Note: the PDK is modified. The flow below ran on IHP SG13G2 with a modified .lib file, in which the cells' delays, pin capacitances and power were randomly rescaled. The results are therefore not those of the original IHP SG13G2. The other PDK files (.lef, .gds, wire RC) are unchanged.

===== config.mk =====
export PLATFORM = ihp-sg13g2
export DESIGN_NAME = muldiv_requester
export DESIGN_NICKNAME = d
export VERILOG_FILES = /design/src/rtl/muldiv_requester_pkg.sv /design/src/rtl/muldiv_requester_sign_fix.sv /design/src/rtl/muldiv_requester.sv
export SDC_FILE = /design/constraint.sdc
export NUM_CORES = 1
export LEC_CHECK = 0
export BUFFER_PORTS_ARGS = -buffer_cell sg13g2_buf_4
export CAP_MARGIN = 5
export CORE_UTILIZATION = 45
export CTS_BUF_LIST = sg13g2_buf_4 sg13g2_buf_8 sg13g2_buf_16
export DETAILED_ROUTE_END_ITERATION = 10
export GPL_ROUTABILITY_DRIVEN = 1
export LIB_FILES = /design/modified/sg13g2_stdcell_typ_1p20V_25C.lib
export PLACE_DENSITY = 0.69
export SLEW_MARGIN = 20
export SYNTH_ARGS = -nofsm -noshare
export SYNTH_HDL_FRONTEND = slang
export SYNTH_SLANG_ARGS = --single-unit

===== constraint.sdc =====
create_clock -name clk -period 7.83 [get_ports clk]
set_input_delay 1.1745 -clock clk [delete_from_list [all_inputs] [get_ports clk]]
set_output_delay 1.1745 -clock clk [all_outputs]
set_load 0.02 [all_outputs]

===== src/rtl/muldiv_requester_pkg.sv =====
// Shared definitions for the M-extension requester. It holds the funct3 operation codes, the
// FSM state encoding, the operand width the engine supports, and the helpers that decide which
// operands are treated as signed.
package muldiv_requester_pkg;

    // The iterative engine is fixed at 32-bit operands.
    localparam int unsigned MdWidth = 32;

    typedef enum logic [2:0] {
        OpMul    = 3'd0,
        OpMulh   = 3'd1,
        OpMulhsu = 3'd2,
        OpMulhu  = 3'd3,
        OpDiv    = 3'd4,
        OpDivu   = 3'd5,
        OpRem    = 3'd6,
        OpRemu   = 3'd7
    } op_e;

    typedef enum logic [1:0] {
        StIdle  = 2'd0,
        StBusy  = 2'd1,
        StDrain = 2'd2,
        StDone  = 2'd3
    } state_e;

    // Operand A is treated as signed.
    function automatic logic op_sa(op_e op);
        return op inside {OpMulh, OpMulhsu, OpDiv, OpRem};
    endfunction

    // Operand B is treated as signed.
    function automatic logic op_sb(op_e op);
        return op inside {OpMulh, OpDiv, OpRem};
    endfunction

endpackage


===== src/rtl/muldiv_requester_sign_fix.sv =====
// Combinational sign correction of the unsigned engine result.
// Ports:
//   op_i      operation (funct3)
//   na_i      operand A was negated before issue
//   nb_i      operand B was negated before issue
//   md_out_i  raw engine output: product, or {remainder, quotient}
//   result_o  final rd value
module muldiv_requester_sign_fix
    import muldiv_requester_pkg::*;
(
    input  op_e                    op_i,
    input  logic                   na_i,
    input  logic                   nb_i,
    input  logic [2*MdWidth-1:0]   md_out_i,
    output logic [MdWidth-1:0]     result_o
);

    logic [2*MdWidth-1:0] prod;
    logic [MdWidth-1:0]   quot;
    logic [MdWidth-1:0]   rem;

    always_comb begin
        // MULHSU never has nb set, so na^nb also covers the "na only" case there.
        prod = (na_i ^ nb_i) ? -md_out_i : md_out_i;
        quot = md_out_i[MdWidth-1:0];
        rem  = md_out_i[2*MdWidth-1:MdWidth];
        unique case (op_i)
            OpMul:                     result_o = prod[MdWidth-1:0];
            OpMulh, OpMulhsu, OpMulhu: result_o = prod[2*MdWidth-1:MdWidth];
            OpDiv, OpDivu:             result_o = (na_i ^ nb_i) ? -quot : quot;
            OpRem, OpRemu:             result_o = na_i ? -rem : rem;
            default:                   result_o = '0;
        endcase
    end

endmodule


===== src/rtl/muldiv_requester.sv =====
// EX-stage initiator for the iterative unsigned multiply/divide engine. Converts RV32M operands
// to magnitudes, issues them to the engine, stalls the pipeline until the engine answers, and
// sign-corrects the answer. Division by zero and signed overflow are resolved locally.
//
// Optional feature macro: MULDIV_FUSE_EN -- keeps the last engine result and answers a matching
// request without re-issuing to the engine.
//
// Ports:
//   clk, rst_n         clock, asynchronous active-low reset (shared with the engine)
//   ex_req_i           M-op in EX, operands stable while stall_o is high
//   ex_op_i            funct3 of the op
//   ex_rs1_i/ex_rs2_i  operands
//   ex_kill_i          flush of the EX instruction
//   stall_o            freeze the pipeline
//   result_o           rd value, qualified by result_valid_o
//   result_valid_o     one-cycle result pulse
//   md_valid_o         one-cycle engine issue pulse
//   md_mode_o          0 multiply, 1 divide
//   md_in_a_o/b_o      operand magnitudes
//   md_ready_i         engine done, md_out_i valid this cycle only
//   md_out_i           product or {remainder, quotient}
module muldiv_requester
    import muldiv_requester_pkg::*;
#(
    parameter int unsigned XLEN = MdWidth
) (
    input  logic              clk,
    input  logic              rst_n,
    input  logic              ex_req_i,
    input  logic [2:0]        ex_op_i,
    input  logic [XLEN-1:0]   ex_rs1_i,
    input  logic [XLEN-1:0]   ex_rs2_i,
    input  logic              ex_kill_i,
    output logic              stall_o,
    output logic [XLEN-1:0]   result_o,
    output logic              result_valid_o,
    output logic              md_valid_o,
    output logic              md_mode_o,
    output logic [XLEN-1:0]   md_in_a_o,
    output logic [XLEN-1:0]   md_in_b_o,
    input  logic              md_ready_i,
    input  logic [2*XLEN-1:0] md_out_i
);

    localparam logic [XLEN-1:0] IntMin = {1'b1, {(XLEN-1){1'b0}}};

    state_e          state_q, state_d;
    op_e             op_q, op_d;
    logic            na_q, na_d;
    logic            nb_q, nb_d;
    logic [XLEN-1:0] result_q, result_d;

    op_e             op;
    logic            na, nb;
    logic [XLEN-1:0] mag_a, mag_b;
    logic            accept;
    logic            rs2_zero, overflow, special;
    logic [XLEN-1:0] special_res;
    logic            fuse_hit;

    op_e             fix_op;
    logic            fix_na, fix_nb;
    logic [2*XLEN-1:0] fix_out;
    logic [XLEN-1:0] fix_result;

    // ------------------------------------------------------------------------------------------
    // Request decode
    // ------------------------------------------------------------------------------------------
    always_comb begin
        op    = op_e'(ex_op_i);
        na    = op_sa(op) & ex_rs1_i[XLEN-1];
        nb    = op_sb(op) & ex_rs2_i[XLEN-1];
        mag_a = na ? -ex_rs1_i : ex_rs1_i;
        mag_b = nb ? -ex_rs2_i : ex_rs2_i;

        // rst_n gates acceptance so that stall and issue read 0 while reset is held, even with
        // a request still presented by the pipeline.
        accept = ex_req_i & ~ex_kill_i & rst_n;

        rs2_zero = (ex_rs2_i == '0);
        overflow = (op inside {OpDiv, OpRem}) & (ex_rs1_i == IntMin) & (&ex_rs2_i);
        special  = ex_op_i[2] & (rs2_zero | overflow);

        // ex_op_i[1] separates REM/REMU from DIV/DIVU.
        if (rs2_zero) begin
            special_res = ex_op_i[1] ? ex_rs1_i : '1;
        end else begin
            special_res = ex_op_i[1] ? '0 : IntMin;
        end
    end

    // ------------------------------------------------------------------------------------------
    // Optional result reuse
    // ------------------------------------------------------------------------------------------
`ifdef MULDIV_FUSE_EN
    logic              fuse_set, fuse_clr;
    logic              fuse_valid_q, fuse_cls_q, fuse_sa_q, fuse_sb_q;
    logic [XLEN-1:0]   fuse_rs1_q, fuse_rs2_q;
    logic [2*XLEN-1:0] fuse_out_q;
    logic              iss_cls_q, iss_sa_q, iss_sb_q;
    logic [XLEN-1:0]   iss_rs1_q, iss_rs2_q;

    always_comb begin
        fuse_set = (state_q == StBusy) & ~ex_kill_i & md_ready_i;
        fuse_clr = (state_q == StDrain) | ((state_q == StBusy) & ex_kill_i);
    end

    always_ff @(posedge clk or negedge rst_n) begin
        if (!rst_n) begin
            fuse_valid_q <= 1'b0;
            fuse_cls_q   <= 1'b0;
            fuse_sa_q    <= 1'b0;
            fuse_sb_q    <= 1'b0;
            fuse_rs1_q   <= '0;
            fuse_rs2_q   <= '0;
            fuse_out_q   <= '0;
            iss_cls_q    <= 1'b0;
            iss_sa_q     <= 1'b0;
            iss_sb_q     <= 1'b0;
            iss_rs1_q    <= '0;
            iss_rs2_q    <= '0;
        end else begin
            if (md_valid_o) begin
                iss_cls_q <= ex_op_i[2];
                iss_sa_q  <= op_sa(op);
                iss_sb_q  <= op_sb(op);
                iss_rs1_q <= ex_rs1_i;
                iss_rs2_q <= ex_rs2_i;
            end
            if (fuse_set) begin
                fuse_valid_q <= 1'b1;
                fuse_cls_q   <= iss_cls_q;
                fuse_sa_q    <= iss_sa_q;
                fuse_sb_q    <= iss_sb_q;
                fuse_rs1_q   <= iss_rs1_q;
                fuse_rs2_q   <= iss_rs2_q;
                fuse_out_q   <= md_out_i;
            end else if (fuse_clr) begin
                fuse_valid_q <= 1'b0;
            end
        end
    end

    // Signedness is compared as applied to the operands: a signed/unsigned difference on a
    // non-negative operand leaves the engine inputs, and hence the raw output, unchanged.
    assign fuse_hit = fuse_valid_q & (fuse_cls_q == ex_op_i[2]) &
                      (fuse_rs1_q == ex_rs1_i) & (fuse_rs2_q == ex_rs2_i) &
                      ((fuse_sa_q & ex_rs1_i[XLEN-1]) == na) &
                      ((fuse_sb_q & ex_rs2_i[XLEN-1]) == nb);

    // In IDLE the corrector works on the stored output for the incoming op.
    always_comb begin
        if (state_q == StIdle) begin
            fix_op  = op;
            fix_na  = na;
            fix_nb  = nb;
            fix_out = fuse_out_q;
        end else begin
            fix_op  = op_q;
            fix_na  = na_q;
            fix_nb  = nb_q;
            fix_out = md_out_i;
        end
    end
`else
    assign fuse_hit = 1'b0;
    assign fix_op   = op_q;
    assign fix_na   = na_q;
    assign fix_nb   = nb_q;
    assign fix_out  = md_out_i;
`endif

    muldiv_requester_sign_fix u_sign_fix (
        .op_i     (fix_op),
        .na_i     (fix_na),
        .nb_i     (fix_nb),
        .md_out_i (fix_out),
        .result_o (fix_result)
    );

    // ------------------------------------------------------------------------------------------
    // Control FSM
    // ------------------------------------------------------------------------------------------
    always_comb begin
        state_d        = state_q;
        op_d           = op_q;
        na_d           = na_q;
        nb_d           = nb_q;
        result_d       = result_q;
        stall_o        = 1'b0;
        result_valid_o = 1'b0;
        md_valid_o     = 1'b0;

        unique case (state_q)
            StIdle: begin
                if (accept) begin
                    stall_o = 1'b1;
                    if (special) begin
                        result_d = special_res;
                        state_d  = StDone;
                    end else if (fuse_hit) begin
                        result_d = fix_result;
                        state_d  = StDone;
                    end else begin
                        md_valid_o = 1'b1;
                        op_d       = op;
                        na_d       = na;
                        nb_d       = nb;
                        state_d    = StBusy;
                    end
                end
            end
            StBusy: begin
                stall_o = 1'b1;
                if (ex_kill_i) begin
                    // If the engine answers in the kill cycle there is nothing left to drain.
                    state_d = md_ready_i ? StIdle : StDrain;
                end else if (md_ready_i) begin
                    result_d = fix_result;
                    state_d  = StDone;
                end
            end
            StDrain: begin
                stall_o = ex_req_i;
                if (md_ready_i) begin
                    state_d = StIdle;
                end
            end
            StDone: begin
                // ex_req_i here is still the instruction just answered.
                result_valid_o = ~ex_kill_i;
                state_d        = StIdle;
            end
            default: begin
                state_d = StIdle;
            end
        endcase
    end

    // Operands are driven only with the issue pulse.
    always_comb begin
        md_mode_o = md_valid_o & ex_op_i[2];
        md_in_a_o = md_valid_o ? mag_a : '0;
        md_in_b_o = md_valid_o ? mag_b : '0;
    end

    assign result_o = result_q;

    always_ff @(posedge clk or negedge rst_n) begin
        if (!rst_n) begin
            state_q  <= StIdle;
            op_q     <= OpMul;
            na_q     <= 1'b0;
            nb_q     <= 1'b0;
            result_q <= '0;
        end else begin
            state_q  <= state_d;
            op_q     <= op_d;
            na_q     <= na_d;
            nb_q     <= nb_d;
            result_q <= result_d;
        end
    end

endmodule


===== ihp-sg13g2_excerpts/config.mk =====
# Some lines of ihp-sg13g2/config.mk
# The design's config.mk overrides what is set with ?=.
export DONT_USE_CELLS += \
sg13g2_lgcp_1 \
sg13g2_sighold \
sg13g2_slgcp_1 \
sg13g2_dfrbp_2
export MIN_ROUTING_LAYER    ?= Metal2
export MAX_ROUTING_LAYER    ?= Metal5

===== ihp-sg13g2_excerpts/tech.lef =====
# Some lines of ihp-sg13g2/lef/sg13g2_tech.lef
LAYER Metal1
  TYPE ROUTING ;
  DIRECTION HORIZONTAL ;
  PITCH 0.42 ;
  WIDTH 0.16 ;
END Metal1
LAYER Metal2
  TYPE ROUTING ;
  DIRECTION VERTICAL ;
  PITCH 0.48 ;
  WIDTH 0.20 ;
END Metal2
LAYER Metal3
  TYPE ROUTING ;
  DIRECTION HORIZONTAL ;
  PITCH 0.42 ;
  WIDTH 0.20 ;
END Metal3
LAYER Metal4
  TYPE ROUTING ;
  DIRECTION VERTICAL ;
  PITCH 0.48 ;
  WIDTH 0.20 ;
END Metal4
LAYER Metal5
  TYPE ROUTING ;
  DIRECTION HORIZONTAL ;
  PITCH 0.42 ;
  WIDTH 0.20 ;
END Metal5
# Some lines of ihp-sg13g2/lef/sg13g2_stdcell.lef
SITE CoreSite
  CLASS CORE ;
  SIZE 0.48 BY 3.78 ;
END CoreSite

===== ihp-sg13g2_excerpts/setRC.tcl =====
# Some lines of ihp-sg13g2/setRC.tcl
# Resistance in kohm and capacitance in pF, per um of wire. Final timing uses extracted values instead.
set_layer_rc -layer Metal2 -resistance 2.53519E-03 -capacitance 1.69121E-04
set_layer_rc -layer Metal3 -resistance 1.54329E-03 -capacitance 1.82832E-04
set_layer_rc -layer Metal4 -resistance 6.31424E-04 -capacitance 1.66454E-04
set_layer_rc -layer Metal5 -resistance 6.84051E-04 -capacitance 8.57431E-05
set_wire_rc -signal -resistance 2.07259E-03 -capacitance 1.73072E-04
set_wire_rc -clock -resistance 2.48603E-03 -capacitance 1.44812E-04

===== ihp-sg13g2_excerpts/modified/cells.lib =====
/* modified .lib (not the original values) */
/* An excerpt, not the whole library; the values are the modified ones that the flow read. It holds,
   for a selection of cell families, the type with the most total area after synthesis (run 1). It
   also covers part of the worst setup path after synthesis (run 1). Some of that path's arcs have
   their delay table, with only the index points near the path's slews and loads. The other tables
   are samples, cut to their first index points. Everything else is left out. */
/* /design/modified/sg13g2_stdcell_typ_1p20V_25C.lib (modified) */
library (sg13g2_stdcell_typ_1p20V_25C) {
  delay_model : table_lookup;
  capacitive_load_unit (1,pf);
  leakage_power_unit : "1pW";
  time_unit : "1ns";
  voltage_unit : "1V";
  nom_voltage : 1.2;
  power_lut_template (POWER_7x7ds1) {
    variable_1 : input_transition_time;
    variable_2 : total_output_net_capacitance;
  }
  lu_table_template (TIMING_DELAY_7x7ds1) {
    variable_1 : input_net_transition;
    variable_2 : total_output_net_capacitance;
  }
  power_lut_template (passive_POWER_7x1ds1) {
    variable_1 : input_transition_time;
  }
  cell (sg13g2_a21oi_1) {
    area : 9.072;
    cell_leakage_power : 78.9891;
    pin (Y) {
      direction : "output";
      function : "!((A1*A2)+B1)";
      max_capacitance : 0.3;
      timing () {
        related_pin : "A1";
        timing_sense : negative_unate;
        timing_type : combinational;
        cell_fall (TIMING_DELAY_7x7ds1) {
          index_1 ("0.0966, 0.174, 0.3294");
          index_2 ("0.001, 0.0234, 0.039");
          values ( \
            "0.0933403, 0.23975, 0.327612", \
            "0.118138, 0.290001, 0.38275", \
            "0.15249, 0.369583, 0.477614" \
          );
        }
      }
    }
    pin (A1) {
      direction : "input";
      capacitance : 0.00213988;
    }
    pin (A2) {
      direction : "input";
      capacitance : 0.00216514;
    }
    pin (B1) {
      direction : "input";
      capacitance : 0.00204359;
    }
  }
  cell (sg13g2_and2_1) {
    area : 9.072;
    cell_leakage_power : 147.243;
    pin (X) {
      direction : "output";
      function : "(A*B)";
      max_capacitance : 0.3;
      timing () {
        related_pin : "A";
        timing_sense : positive_unate;
        timing_type : combinational;
        cell_rise (TIMING_DELAY_7x7ds1) {
          index_1 ("0.0186, 0.0966, 0.174");
          index_2 ("0.001, 0.0234");
          values ( \
            "0.079557, 0.162098", \
            "0.118185, 0.201894", \
            "0.143533, 0.228234" \
          );
        }
      }
    }
    pin (A) {
      direction : "input";
      capacitance : 0.00180522;
    }
    pin (B) {
      direction : "input";
      capacitance : 0.00180065;
    }
  }
  cell (sg13g2_buf_1) {
    area : 7.2576;
    cell_leakage_power : 116.936;
    pin (X) {
      direction : "output";
      function : "A";
      max_capacitance : 0.3;
      timing () {
        related_pin : "A";
        timing_sense : positive_unate;
        timing_type : combinational;
        cell_fall (TIMING_DELAY_7x7ds1) {
          index_1 ("0.0186, 0.0966, 0.174");
          index_2 ("0.001, 0.0234");
          values ( \
            "0.0785205, 0.160758", \
            "0.127367, 0.211783", \
            "0.157077, 0.243561" \
          );
        }
      }
    }
    pin (A) {
      direction : "input";
      capacitance : 0.00162964;
    }
  }
  cell (sg13g2_buf_2) {
    area : 9.072;
    pin (X) {
      direction : "output";
      function : "A";
      max_capacitance : 0.6;
      timing () {
        related_pin : "A";
        timing_sense : positive_unate;
        timing_type : combinational;
        cell_rise (TIMING_DELAY_7x7ds1) {
          index_1 ("0.0186, 0.0966, 0.174, 0.3294");
          index_2 ("0.001, 0.0468");
          values ( \
            "0.0835418, 0.188041", \
            "0.139328, 0.245437", \
            "0.175422, 0.283739", \
            "0.22766, 0.342278" \
          );
        }
      }
    }
    pin (A) {
      direction : "input";
      capacitance : 0.00188587;
    }
  }
  cell (sg13g2_dfrbpq_1) {
    area : 48.9888;
    cell_leakage_power : 413.518;
    pin (Q) {
      direction : "output";
      function : "IQ";
      max_capacitance : 0.3;
      timing () {
        related_pin : "CLK";
        timing_sense : non_unate;
        timing_type : rising_edge;
        cell_rise (TIMING_DELAY_7x7ds1) {
          index_1 ("0.0186, 0.0966");
          index_2 ("0.001, 0.0234, 0.039");
          values ( \
            "0.154749, 0.21934, 0.262223", \
            "0.191944, 0.257105, 0.300103" \
          );
        }
      }
    }
    pin (CLK) {
      direction : "input";
      capacitance : 0.00265889;
      internal_power () {
        rise_power (passive_POWER_7x1ds1) {
          index_1 ("0.0186, 0.0966, 0.174");
          values ( \
            "0.00905838, 0.00874161, 0.00876326" \
          );
        }
      }
    }
    pin (D) {
      direction : "input";
      capacitance : 0.00136284;
    }
    pin (RESET_B) {
      direction : "input";
      capacitance : 0.00488319;
    }
    ff (IQ,IQN) {
      clear : "RESET_B'";
      clocked_on : "CLK";
      next_state : "D";
    }
  }
  cell (sg13g2_inv_1) {
    area : 5.4432;
    cell_leakage_power : 34.0217;
    pin (Y) {
      direction : "output";
      function : "!(A)";
      max_capacitance : 0.3;
      timing () {
        related_pin : "A";
        timing_sense : negative_unate;
        timing_type : combinational;
        cell_rise (TIMING_DELAY_7x7ds1) {
          index_1 ("0.0186, 0.0966, 0.174");
          index_2 ("0.001, 0.0234");
          values ( \
            "0.0318753, 0.13159", \
            "0.0617418, 0.197437", \
            "0.0766619, 0.249597" \
          );
        }
      }
    }
    pin (A) {
      direction : "input";
      capacitance : 0.00243733;
    }
  }
  cell (sg13g2_mux2_1) {
    area : 18.144;
    cell_leakage_power : 152.73;
    pin (X) {
      direction : "output";
      function : "(!S*A0)+(S*A1)";
      max_capacitance : 0.3;
      timing () {
        related_pin : "A0";
        timing_sense : positive_unate;
        timing_type : combinational;
        cell_rise (TIMING_DELAY_7x7ds1) {
          index_1 ("0.0186, 0.0966");
          index_2 ("0.001, 0.0234");
          values ( \
            "0.117421, 0.222382", \
            "0.170204, 0.27566" \
          );
        }
      }
    }
    pin (A0) {
      direction : "input";
      capacitance : 0.00236347;
    }
    pin (A1) {
      direction : "input";
      capacitance : 0.00245192;
    }
    pin (S) {
      direction : "input";
      capacitance : 0.00429276;
    }
  }
  cell (sg13g2_nand2_1) {
    area : 7.2576;
    cell_leakage_power : 44.6851;
    pin (Y) {
      direction : "output";
      function : "!(A*B)";
      max_capacitance : 0.3;
      timing () {
        related_pin : "A";
        timing_sense : negative_unate;
        timing_type : combinational;
        cell_rise (TIMING_DELAY_7x7ds1) {
          index_1 ("0.0186, 0.0966");
          index_2 ("0.001, 0.0234");
          values ( \
            "0.027716, 0.10597", \
            "0.0533208, 0.158006" \
          );
        }
      }
    }
    pin (A) {
      direction : "input";
      capacitance : 0.00274163;
    }
    pin (B) {
      direction : "input";
      capacitance : 0.00282921;
    }
  }
  cell (sg13g2_nor2_1) {
    area : 7.2576;
    cell_leakage_power : 48.0956;
    pin (Y) {
      direction : "output";
      function : "!(A+B)";
      max_capacitance : 0.3;
      internal_power () {
        related_pin : "B";
        rise_power (POWER_7x7ds1) {
          index_1 ("0.0186, 0.0966");
          index_2 ("0.001, 0.0234, 0.039");
          values ( \
            "0.0021685, 0.0025741, 0.00257653", \
            "0.00208752, 0.0023282, 0.00236268" \
          );
        }
      }
    }
    pin (A) {
      direction : "input";
      capacitance : 0.00322312;
    }
    pin (B) {
      direction : "input";
      capacitance : 0.0030942;
    }
  }
  cell (sg13g2_nor4_1) {
    area : 10.8864;
    pin (Y) {
      direction : "output";
      function : "!(A+B+C+D)";
      max_capacitance : 0.3;
      timing () {
        related_pin : "B";
        timing_sense : negative_unate;
        timing_type : combinational;
        cell_rise (TIMING_DELAY_7x7ds1) {
          index_1 ("0.0186, 0.0966");
          index_2 ("0.001, 0.0234");
          values ( \
            "0.194203, 0.661178", \
            "0.238061, 0.707187" \
          );
        }
      }
    }
    pin (A) {
      direction : "input";
      capacitance : 0.00316595;
    }
    pin (B) {
      direction : "input";
      capacitance : 0.00318318;
    }
    pin (C) {
      direction : "input";
      capacitance : 0.00315067;
    }
    pin (D) {
      direction : "input";
      capacitance : 0.00300255;
    }
  }
  cell (sg13g2_o21ai_1) {
    area : 9.072;
    cell_leakage_power : 117.775;
    pin (Y) {
      direction : "output";
      function : "!((A1+A2)*B1)";
      max_capacitance : 0.3;
      timing () {
        related_pin : "A2";
        timing_sense : negative_unate;
        timing_type : combinational;
        cell_rise (TIMING_DELAY_7x7ds1) {
          index_1 ("0.0966, 0.174, 0.3294");
          index_2 ("0.001, 0.0234, 0.039");
          values ( \
            "0.142394, 0.408227, 0.58274", \
            "0.175838, 0.464608, 0.63983", \
            "0.224088, 0.569417, 0.754965" \
          );
        }
      }
      internal_power () {
        related_pin : "B1";
        rise_power (POWER_7x7ds1) {
          index_1 ("0.0186, 0.0966, 0.174");
          index_2 ("0.001, 0.0234, 0.039");
          values ( \
            "0.00214041, 0.00278949, 0.00277986", \
            "0.00194658, 0.00249118, 0.00254044", \
            "0.00213398, 0.00230836, 0.00248069" \
          );
        }
      }
    }
    pin (A1) {
      direction : "input";
      capacitance : 0.00269724;
    }
    pin (A2) {
      direction : "input";
      capacitance : 0.00267248;
    }
    pin (B1) {
      direction : "input";
      capacitance : 0.0025677;
    }
  }
  cell (sg13g2_or3_1) {
    area : 12.7008;
    cell_leakage_power : 68.2769;
    pin (X) {
      direction : "output";
      function : "(A+B+C)";
      max_capacitance : 0.3;
    }
    pin (A) {
      direction : "input";
      capacitance : 0.00189379;
    }
    pin (B) {
      direction : "input";
      capacitance : 0.00184517;
    }
    pin (C) {
      direction : "input";
      capacitance : 0.00175425;
    }
  }
  cell (sg13g2_or4_1) {
    area : 14.5152;
    pin (X) {
      direction : "output";
      function : "(A+B+C+D)";
      max_capacitance : 0.3;
      timing () {
        related_pin : "C";
        timing_sense : positive_unate;
        timing_type : combinational;
        cell_fall (TIMING_DELAY_7x7ds1) {
          index_1 ("0.0186, 0.0966");
          index_2 ("0.001, 0.0234");
          values ( \
            "0.197823, 0.300924", \
            "0.228319, 0.33218" \
          );
        }
      }
    }
    pin (A) {
      direction : "input";
      capacitance : 0.00188913;
    }
    pin (B) {
      direction : "input";
      capacitance : 0.00182292;
    }
    pin (C) {
      direction : "input";
      capacitance : 0.001799;
    }
    pin (D) {
      direction : "input";
      capacitance : 0.00173907;
    }
  }
  cell (sg13g2_xnor2_1) {
    area : 14.5152;
    cell_leakage_power : 109.07;
    pin (Y) {
      direction : "output";
      function : "!(A^B)";
      max_capacitance : 0.3;
      timing () {
        related_pin : "A";
        timing_sense : non_unate;
        timing_type : combinational;
        cell_rise (TIMING_DELAY_7x7ds1) {
          index_1 ("0.0186, 0.0966");
          index_2 ("0.001, 0.0234");
          values ( \
            "0.0620116, 0.212513", \
            "0.0934091, 0.249185" \
          );
        }
      }
    }
    pin (A) {
      direction : "input";
      capacitance : 0.00416012;
    }
    pin (B) {
      direction : "input";
      capacitance : 0.00376535;
    }
  }
}

Results with the modified .lib:
The excerpt's cells in the synthesized netlist (run 1)
Instances and area: dfrbpq_1 (number 39, total area 1910.6 um^2); o21ai_1 (number 131, total area 1188.4 um^2); nor2_1 (number 144, total area 1045.1 um^2); buf_1 (number 126, total area 914.5 um^2); xnor2_1 (number 55, total area 798.3 um^2); a21oi_1 (number 70, total area 635.0 um^2); nand2_1 (number 70, total area 508.0 um^2); mux2_1 (number 19, total area 344.7 um^2); nor4_1 (number 30, total area 326.6 um^2); buf_2 (number 27, total area 244.9 um^2); and2_1 (number 22, total area 199.6 um^2); or3_1 (number 15, total area 190.5 um^2); or4_1 (number 13, total area 188.7 um^2); inv_1 (number 32, total area 174.2 um^2); other types (19) (number 336, total area 4005.9 um^2); all cells (number 1129, total area 12675.1 um^2).

Cell delays on the worst setup path before layout (run 1)
No wires, ideal clock.

Path kind: input to output. Input arrival: 1.1745 ns.

Arc by arc: buf_2 (pins A->X, edges fall->fall, input slew 0.0000 ns, output load 0.0144 pF, arc delay 0.1048 ns, arrival at the output 1.2793 ns); or4_1 (pins C->X, edges fall->fall, input slew 0.0516 ns, output load 0.0016 pF, arc delay 0.2136 ns, arrival at the output 1.4928 ns); buf_1 (pins A->X, edges fall->fall, input slew 0.0449 ns, output load 0.0099 pF, arc delay 0.1279 ns, arrival at the output 1.6207 ns); or4_1 (pins D->X, edges fall->fall, input slew 0.0609 ns, output load 0.0026 pF, arc delay 0.1913 ns, arrival at the output 1.8120 ns); buf_4 (pins A->X, edges fall->fall, input slew 0.0485 ns, output load 0.0150 pF, arc delay 0.1289 ns, arrival at the output 1.9410 ns); nor4_1 (pins B->Y, edges fall->rise, input slew 0.0410 ns, output load 0.0071 pF, arc delay 0.3338 ns, arrival at the output 2.2747 ns); a21oi_1 (pins A1->Y, edges rise->fall, input slew 0.3243 ns, output load 0.0078 pF, arc delay 0.2165 ns, arrival at the output 2.4913 ns); o21ai_1 (pins A2->Y, edges fall->rise, input slew 0.1571 ns, output load 0.0019 pF, arc delay 0.1802 ns, arrival at the output 2.6714 ns); buf_2 (pins A->X, edges rise->rise, input slew 0.1267 ns, output load 0.0234 pF, arc delay 0.2058 ns, arrival at the output 2.8772 ns); buf_2 (pins A->X, edges rise->rise, input slew 0.0919 ns, output load 0.0319 pF, arc delay 0.2076 ns, arrival at the output 3.0848 ns); nor2_1 (pins A->Y, edges rise->fall, input slew 0.1140 ns, output load 0.0200 pF, arc delay 0.2093 ns, arrival at the output 3.2941 ns).

Data arrival time: 3.2941 ns. Required time: 6.6555 ns. Slack: 3.3614 ns.

Results with the modified .lib:
==> results.ini, run 1 <==
[clock_network]
root_buffer = buf_8
clk_latency_ps = 250
cts-buffers-inserted = 9
cts_setup_buffers = 0
hold_buffers = 0
cts_resized = 0
clockBufferDepth = 2
htreeDepth = 3
cts_num_sinks = 39
clk_pin_slew_worst_paths_ps = 40
cts_tree = built

[timing]
fin_crit_sh = 0.764
relSlewSlack = 0.645
drv_fanout = 0
clock.fmax_ghz = 0.167
setup_violations = 0
skew_ps = 4.84
period_minus_slack_ps = 5980
grt_setup_unrepaired = false
fin_ws_ps = 1850
tns_ps = 0
hold_viol = 0
maxSlewViolCount = 0
worst_pin_slew_ps = 891

[power_and_ir_drop]
cellPowerDensity_nw_per_um2 = 57.3
p_leak_nw = 574
max-vdd-ir-drop_uv = 1250

[flow_run]
cap_viol_max_count = 0

[routing]
drcViolationCount = 0
drt_first_pass_iters = 5
vias = 8645
wl_per_cell_um = 30.7
drt_iter0_markers = 565
drtAntennaViolNets = 0
viasPerCell = 6.67
wl_um = 39800

[min_path]
min_path_cells = 2
hp-class = reg2reg

[synthesis]
ys.flop_type = dfrbpq_1
yosys_register_bits = 39
ys_warn_count = 1
synth_top_area_share = 0.151
synth-simple-area-share = 0.375
postSynthCellCount = 1129
synth_common_cells = nor2_1 (144), o21ai_1 (131), buf_1 (126)
synth_area_leader_cell = dfrbpq_1
ys_top_cells_by_area = dfrbpq_1 (15%), o21ai_1 (9.4%), nor2_1 (8.2%), buf_1 (7.2%), xnor2_1 (6.3%)
muxShareOfSynthArea = 0.0272
syn_avg_cell_area_um2 = 11.2
syn_nets = 1265
ys_types = 33
synth.cell_area_um2 = 12700
yosysMostFrequentCell = nor2_1
synth_compound_area_frac = 0.205
synth_comb_area_leader = simple AND/OR/NAND/NOR gates
synth-seq-area-share = 0.151
synth_xor_area_frac = 0.110

[die]
core_area_um2 = 27900
io_pins = 236
initial_core_util = 0.455
die-area_um2 = 41100
rows = 44
nWellTaps = 0
die_w_um = 203
die_h_um = 203

[placement]
placed_area_um2 = 15300
globalplace.congestion = 0.611
port_buffers = 235
dpl.cell_count = 1286
dp_slack_ps = 1810
hpwl_um = 34000

[cells_and_area]
final_cells = 1296
layout.nets = 1433
fin_util = 0.556
design_area_um2 = 15500
num-fill-cells = 1713
syn2layout_area_growth_pct = 22.2
drive_gt1_frac = 0.199
multi_input_area_um2 = 9090
antennaDiodeCount = 0
regArea_um2 = 1910

[worst_setup_path]
worstPathRequired_ps = 6660
cp_max_fo = 8
critPathArrivalTime_ps = 4810
endpoint_kind = output pin
worst-r2r-setup-slack_ps = 4750
worstSetupStartpointType = primary input
reg2regPathDepth = 9
critical_path_class = in2out

[global_route]
grt_max_degree = 9
grt.overflow.total = 0
grtUsageTotal = 0.126
grt_pass1_vias = 8415
antenna_found_initial = 0
grt_pass1_wl_um = 59600

[status]
outcome = completed

final timing paths:
check | from | end
setup / recovery | ex_rs1_i[25] | md_in_a_o[23]
hold / removal | result_o[27]$_DFFE_PN0P_ | result_o[27]$_DFFE_PN0P_
setup reg to reg | fix_na$_DFFE_PN0P_ | result_o[23]$_DFFE_PN0P_
hold reg to reg | result_o[27]$_DFFE_PN0P_ | result_o[27]$_DFFE_PN0P_
max in group asynchronous | rst_n | result_o[3]$_DFFE_PN0P_
min in group asynchronous | rst_n | result_o[13]$_DFFE_PN0P_
through the flow:
step | hold slack [ps] | total power [mW]
floorplan | 355 | 0.562
global placement | 301 | 0.753
detailed placement | 309 | 0.755
CTS | 321 | 0.885
global route | 336 | 0.944
finish | 317 | 0.887
logic make-up after synthesis:
logic type / Yosys count
buffers and inverters: 202
DFF: 39
muxes: 19
and+or+nand+nor: 515
xor gates and xnor gates: 96
AOI/OAI and AO/OA: 258
worst max-delay path, stage by stage:
cell and delay [ps]:
buf_4 100, nor4_1 410, nand4_1 280, nor4_1 720, a21oi_1 340, o21ai_1 490
buf_1 360, buf_1 290, buf_1 300, nor2_1 160, buf_4 180
placed cells by master, fill, tap and decap left out, types with 8 or more instances in the layout:
master / count
and2_1: 22
and3_1: 9
xor2_1: 41
nand3_1: 33
mux2_1: 19
buf_1: 92
nand2b_1: 29
or3_1: 15
a21oi_1: 70
or4_1: 13
nor2b_1: 8
a221oi_1: 34
and4_1: 8
or2_1: 10
buf_4: 236
dfrbpq_1: 39
nor2_1: 144
xnor2_1: 55
nand4_1: 41
a21o_1: 15
nand3b_1: 8
nor4_1: 30
nor3_1: 63
o21ai_1: 131
inv_1: 32
nand2_1: 70
buf_8: 9
registers in the layout (all words and copies together) (netlist names):
signal	cells
fix_na	1
result_o	32
state_q	2
fix_nb	1
fix_op	3
area by class of cell:
type	instances	area share
Inverter	32	0.0112
Multi-Input combinational cell	888	0.587
Timing Repair Buffer	327	0.263
Sequential cell	39	0.123
Clock buffer	10	0.0146
report_power, final:
group	total (mW)	switching [mW]	internal [mW]
clock	0.129	0.0488	0.0796
sequential	0.280	0.0158	0.264
combinational	0.478	0.278	0.200
total	0.887	0.342	0.544
routing by layer:
layer	track usage	vias up	routed length, um
Metal3	0.196	396	17300
Metal5	0	-	139
Metal4	0.00909	21	3160
Metal2	0.313	3971	19200
Metal1	-	4257	-
Power figures use the tool's default switching activity.
==> run 2: changes to the inputs <==
==> constraint.sdc (replaced) <==
create_clock -name clk -period 5.85 [get_ports clk]
set_input_delay 0.8775 -clock clk [delete_from_list [all_inputs] [get_ports clk]]
set_output_delay 0.8775 -clock clk [all_outputs]
set_load 0.02 [all_outputs]
Results with the modified .lib:
==> run 2 against run 1 <==
Effect of this change: sequential cell count unchanged; cell count up 0.31%; design area up 0.20%; setup slack worse by 1200 ps; clock power up 35%; critical endpoint is now md_in_b_o[21]; non-clock buffer count up 4; via count up 0.59%; combinational power up 34%; global-route usage about the same; hold slack better by 1.1 ps; register-to-register slack worse by 1600 ps.
==> results.ini, run 2 (synthesis gave the netlist of run 1 again) <==
[timing]
fin_crit_sh = 0.895
skew_ps = 4.05  ; -0.786 ps
setup_violations = 0  ; unchanged
drv_fanout = 0  ; unchanged
grt_setup_unrepaired = false
clock.fmax_ghz = 0.191
tns_ps = 0  ; unchanged
period_minus_slack_ps = 5230
worst_pin_slew_ps = 1030  ; +135 ps
hold_viol = 0  ; unchanged
relSlewSlack = 0.591  ; -0.0537
maxSlewViolCount = 0  ; unchanged

[clock_network]
htreeDepth = 3  ; unchanged
clk_latency_ps = 260  ; about the same
cts_resized = 0  ; unchanged
cts-buffers-inserted = 9  ; unchanged
cts_num_sinks = 39  ; unchanged
clk_pin_slew_worst_paths_ps = 40  ; about the same
clockBufferDepth = 2  ; unchanged
cts_tree = built
root_buffer = buf_8
hold_buffers = 0  ; unchanged
cts_setup_buffers = 0  ; unchanged

[die]
nWellTaps = 0  ; unchanged
die_w_um = 203  ; unchanged
core_area_um2 = 27900  ; unchanged
die-area_um2 = 41100  ; unchanged
rows = 44  ; unchanged
initial_core_util = 0.455  ; unchanged
die_h_um = 203  ; unchanged
io_pins = 236  ; unchanged

[min_path]
hp-class = reg2reg
min_path_cells = 2  ; unchanged

[worst_setup_path]
worstPathRequired_ps = 4970  ; -1690 ps
critPathSlowestCell = nor4_1
worstPathCellList = buf_4 -> nor4_1 -> nand4_1 -> nor4_1 -> a21oi_1 -> o21ai_1 -> buf_1 -> buf_1 -> buf_1 -> nor2_1 -> buf_4
critical_path_class = in2out
worstSetupStartpointType = primary input
endpoint_kind = output pin
cp_slowest_stage_delay_ps = 690  ; -30 ps
critPathMostFrequentCell = buf_1
critPathArrivalTime_ps = 4360  ; -450 ps
cp_max_fo = 8  ; unchanged
reg2regPathDepth = 10  ; +1

[power_and_ir_drop]
fin_total_pwr_mw = 1.19  ; +34%
cellPowerDensity_nw_per_um2 = 76.7  ; +34%
max-vdd-ir-drop_uv = 1340  ; +7.2%
p_leak_nw = 572  ; -0.41%

[routing]
wl_metal2_um = 19600  ; +1.9%
drtAntennaViolNets = 0  ; unchanged
top_layer = Metal5
drt_iter0_markers = 620  ; +9.7%
vias = 8696  ; +0.59%
wl_per_cell_um = 30.7  ; about the same
wl_um = 40000  ; +0.30%
drcViolationCount = 0  ; unchanged
drt_first_pass_iters = 5  ; unchanged
wl_metal4_um = 2820  ; -11%
viasPerCell = 6.69  ; +0.28%
metal3_length_um = 17400  ; +0.63%

[global_route]
grt_max_degree = 9  ; unchanged
grt_pass1_vias = 8525  ; +1.3%
grt.overflow.total = 0  ; unchanged
grtUsageTotal = 0.126  ; -0.000141
grt_pass1_wl_um = 59900  ; +0.40%
antenna_found_initial = 0  ; unchanged

[cells_and_area]
largest_reg_flops = 32  ; unchanged
antennaDiodeCount = 0  ; unchanged
layout.nets = 1437  ; +0.28%
design_area_um2 = 15500  ; +0.20%
layout_commonest_cell = buf_4
drive_gt1_frac = 0.199  ; about the same
syn2layout_area_growth_pct = 22.4
final_cells = 1300  ; +0.31%
final_cell_mix = buf_4 (236), nor2_1 (144), o21ai_1 (131), buf_1 (95)
num-fill-cells = 1723  ; +0.58%

[placement]
port_buffers = 235  ; unchanged
dpl.cell_count = 1290  ; +0.31%
globalplace.congestion = 0.598  ; -2.1%
placed_area_um2 = 15300  ; +0.20%
hpwl_um = 34000  ; about the same

[status]
outcome = completed

[flow_run]
cap_viol_max_count = 0  ; unchanged

## run 2: changes by cell type in the layout (fill, tap and decap cells not counted)
cell   previous run  this run
buf_2             0         1
buf_1            92        95
## run 2: report_power, final
group / total [mW] / switching, mW / internal, mW
clock network: 0.174 / 0.0668 / 0.106
logic: 0.642 / 0.373 / 0.268
registers: 0.375 / 0.0211 / 0.354
## run 2: routing by layer
metal | vias up | global-route usage
Metal5 | - | 0.000760
Metal2 | 4031 | 0.313
Metal3 | 388 | 0.195
Metal4 | 13 | 0.00833
Metal1 | 4264 | -
## run 2: final cells by class
class | instances | area [um2] | area share
timing repair buffer | 331 | 4110 | 0.265
multi-input combinational | 888 | 9090 | 0.586
sequential | 39 | 1910 | 0.123
clock buffer | 10 | 227 | 0.0146
inverter | 32 | 174 | 0.0112
## run 2: final timing paths
| path | start | to | slack, ps |
|---|---|---|---|
| worst max-delay path | ex_rs1_i[25] | md_in_b_o[21] | 620 |
| worst min-delay path | result_o[15]$_DFFE_PN0P_ | result_o[15]$_DFFE_PN0P_ | 320 |
| worst max register to register | fix_op[2]$_DFFE_PN0P_ | result_o[21]$_DFFE_PN0P_ | 3130 |
| worst min register to register | result_o[15]$_DFFE_PN0P_ | result_o[15]$_DFFE_PN0P_ | 320 |
| max in group asynchronous | rst_n | result_o[14]$_DFFE_PN0P_ | 3390 |
| min in group asynchronous | rst_n | state_q[0]$_DFFE_PN0P_ | 1160 |
## run 2: critical path, delay by kind of cell
kind / cells / cell delay, ps
simple gates: 4 / 1540
compound gates: 2 / 760
buf+inv: 5 / 1190
## run 2: stage by stage
step	hold WS [ps]	util	worst slack, ps
after floorplan	355	-	1980
after global placement	301	0.549	860
after detailed placement	307	0.549	637
after CTS	319	0.557	608
after global routing	342	0.557	317
final	318	0.557	617
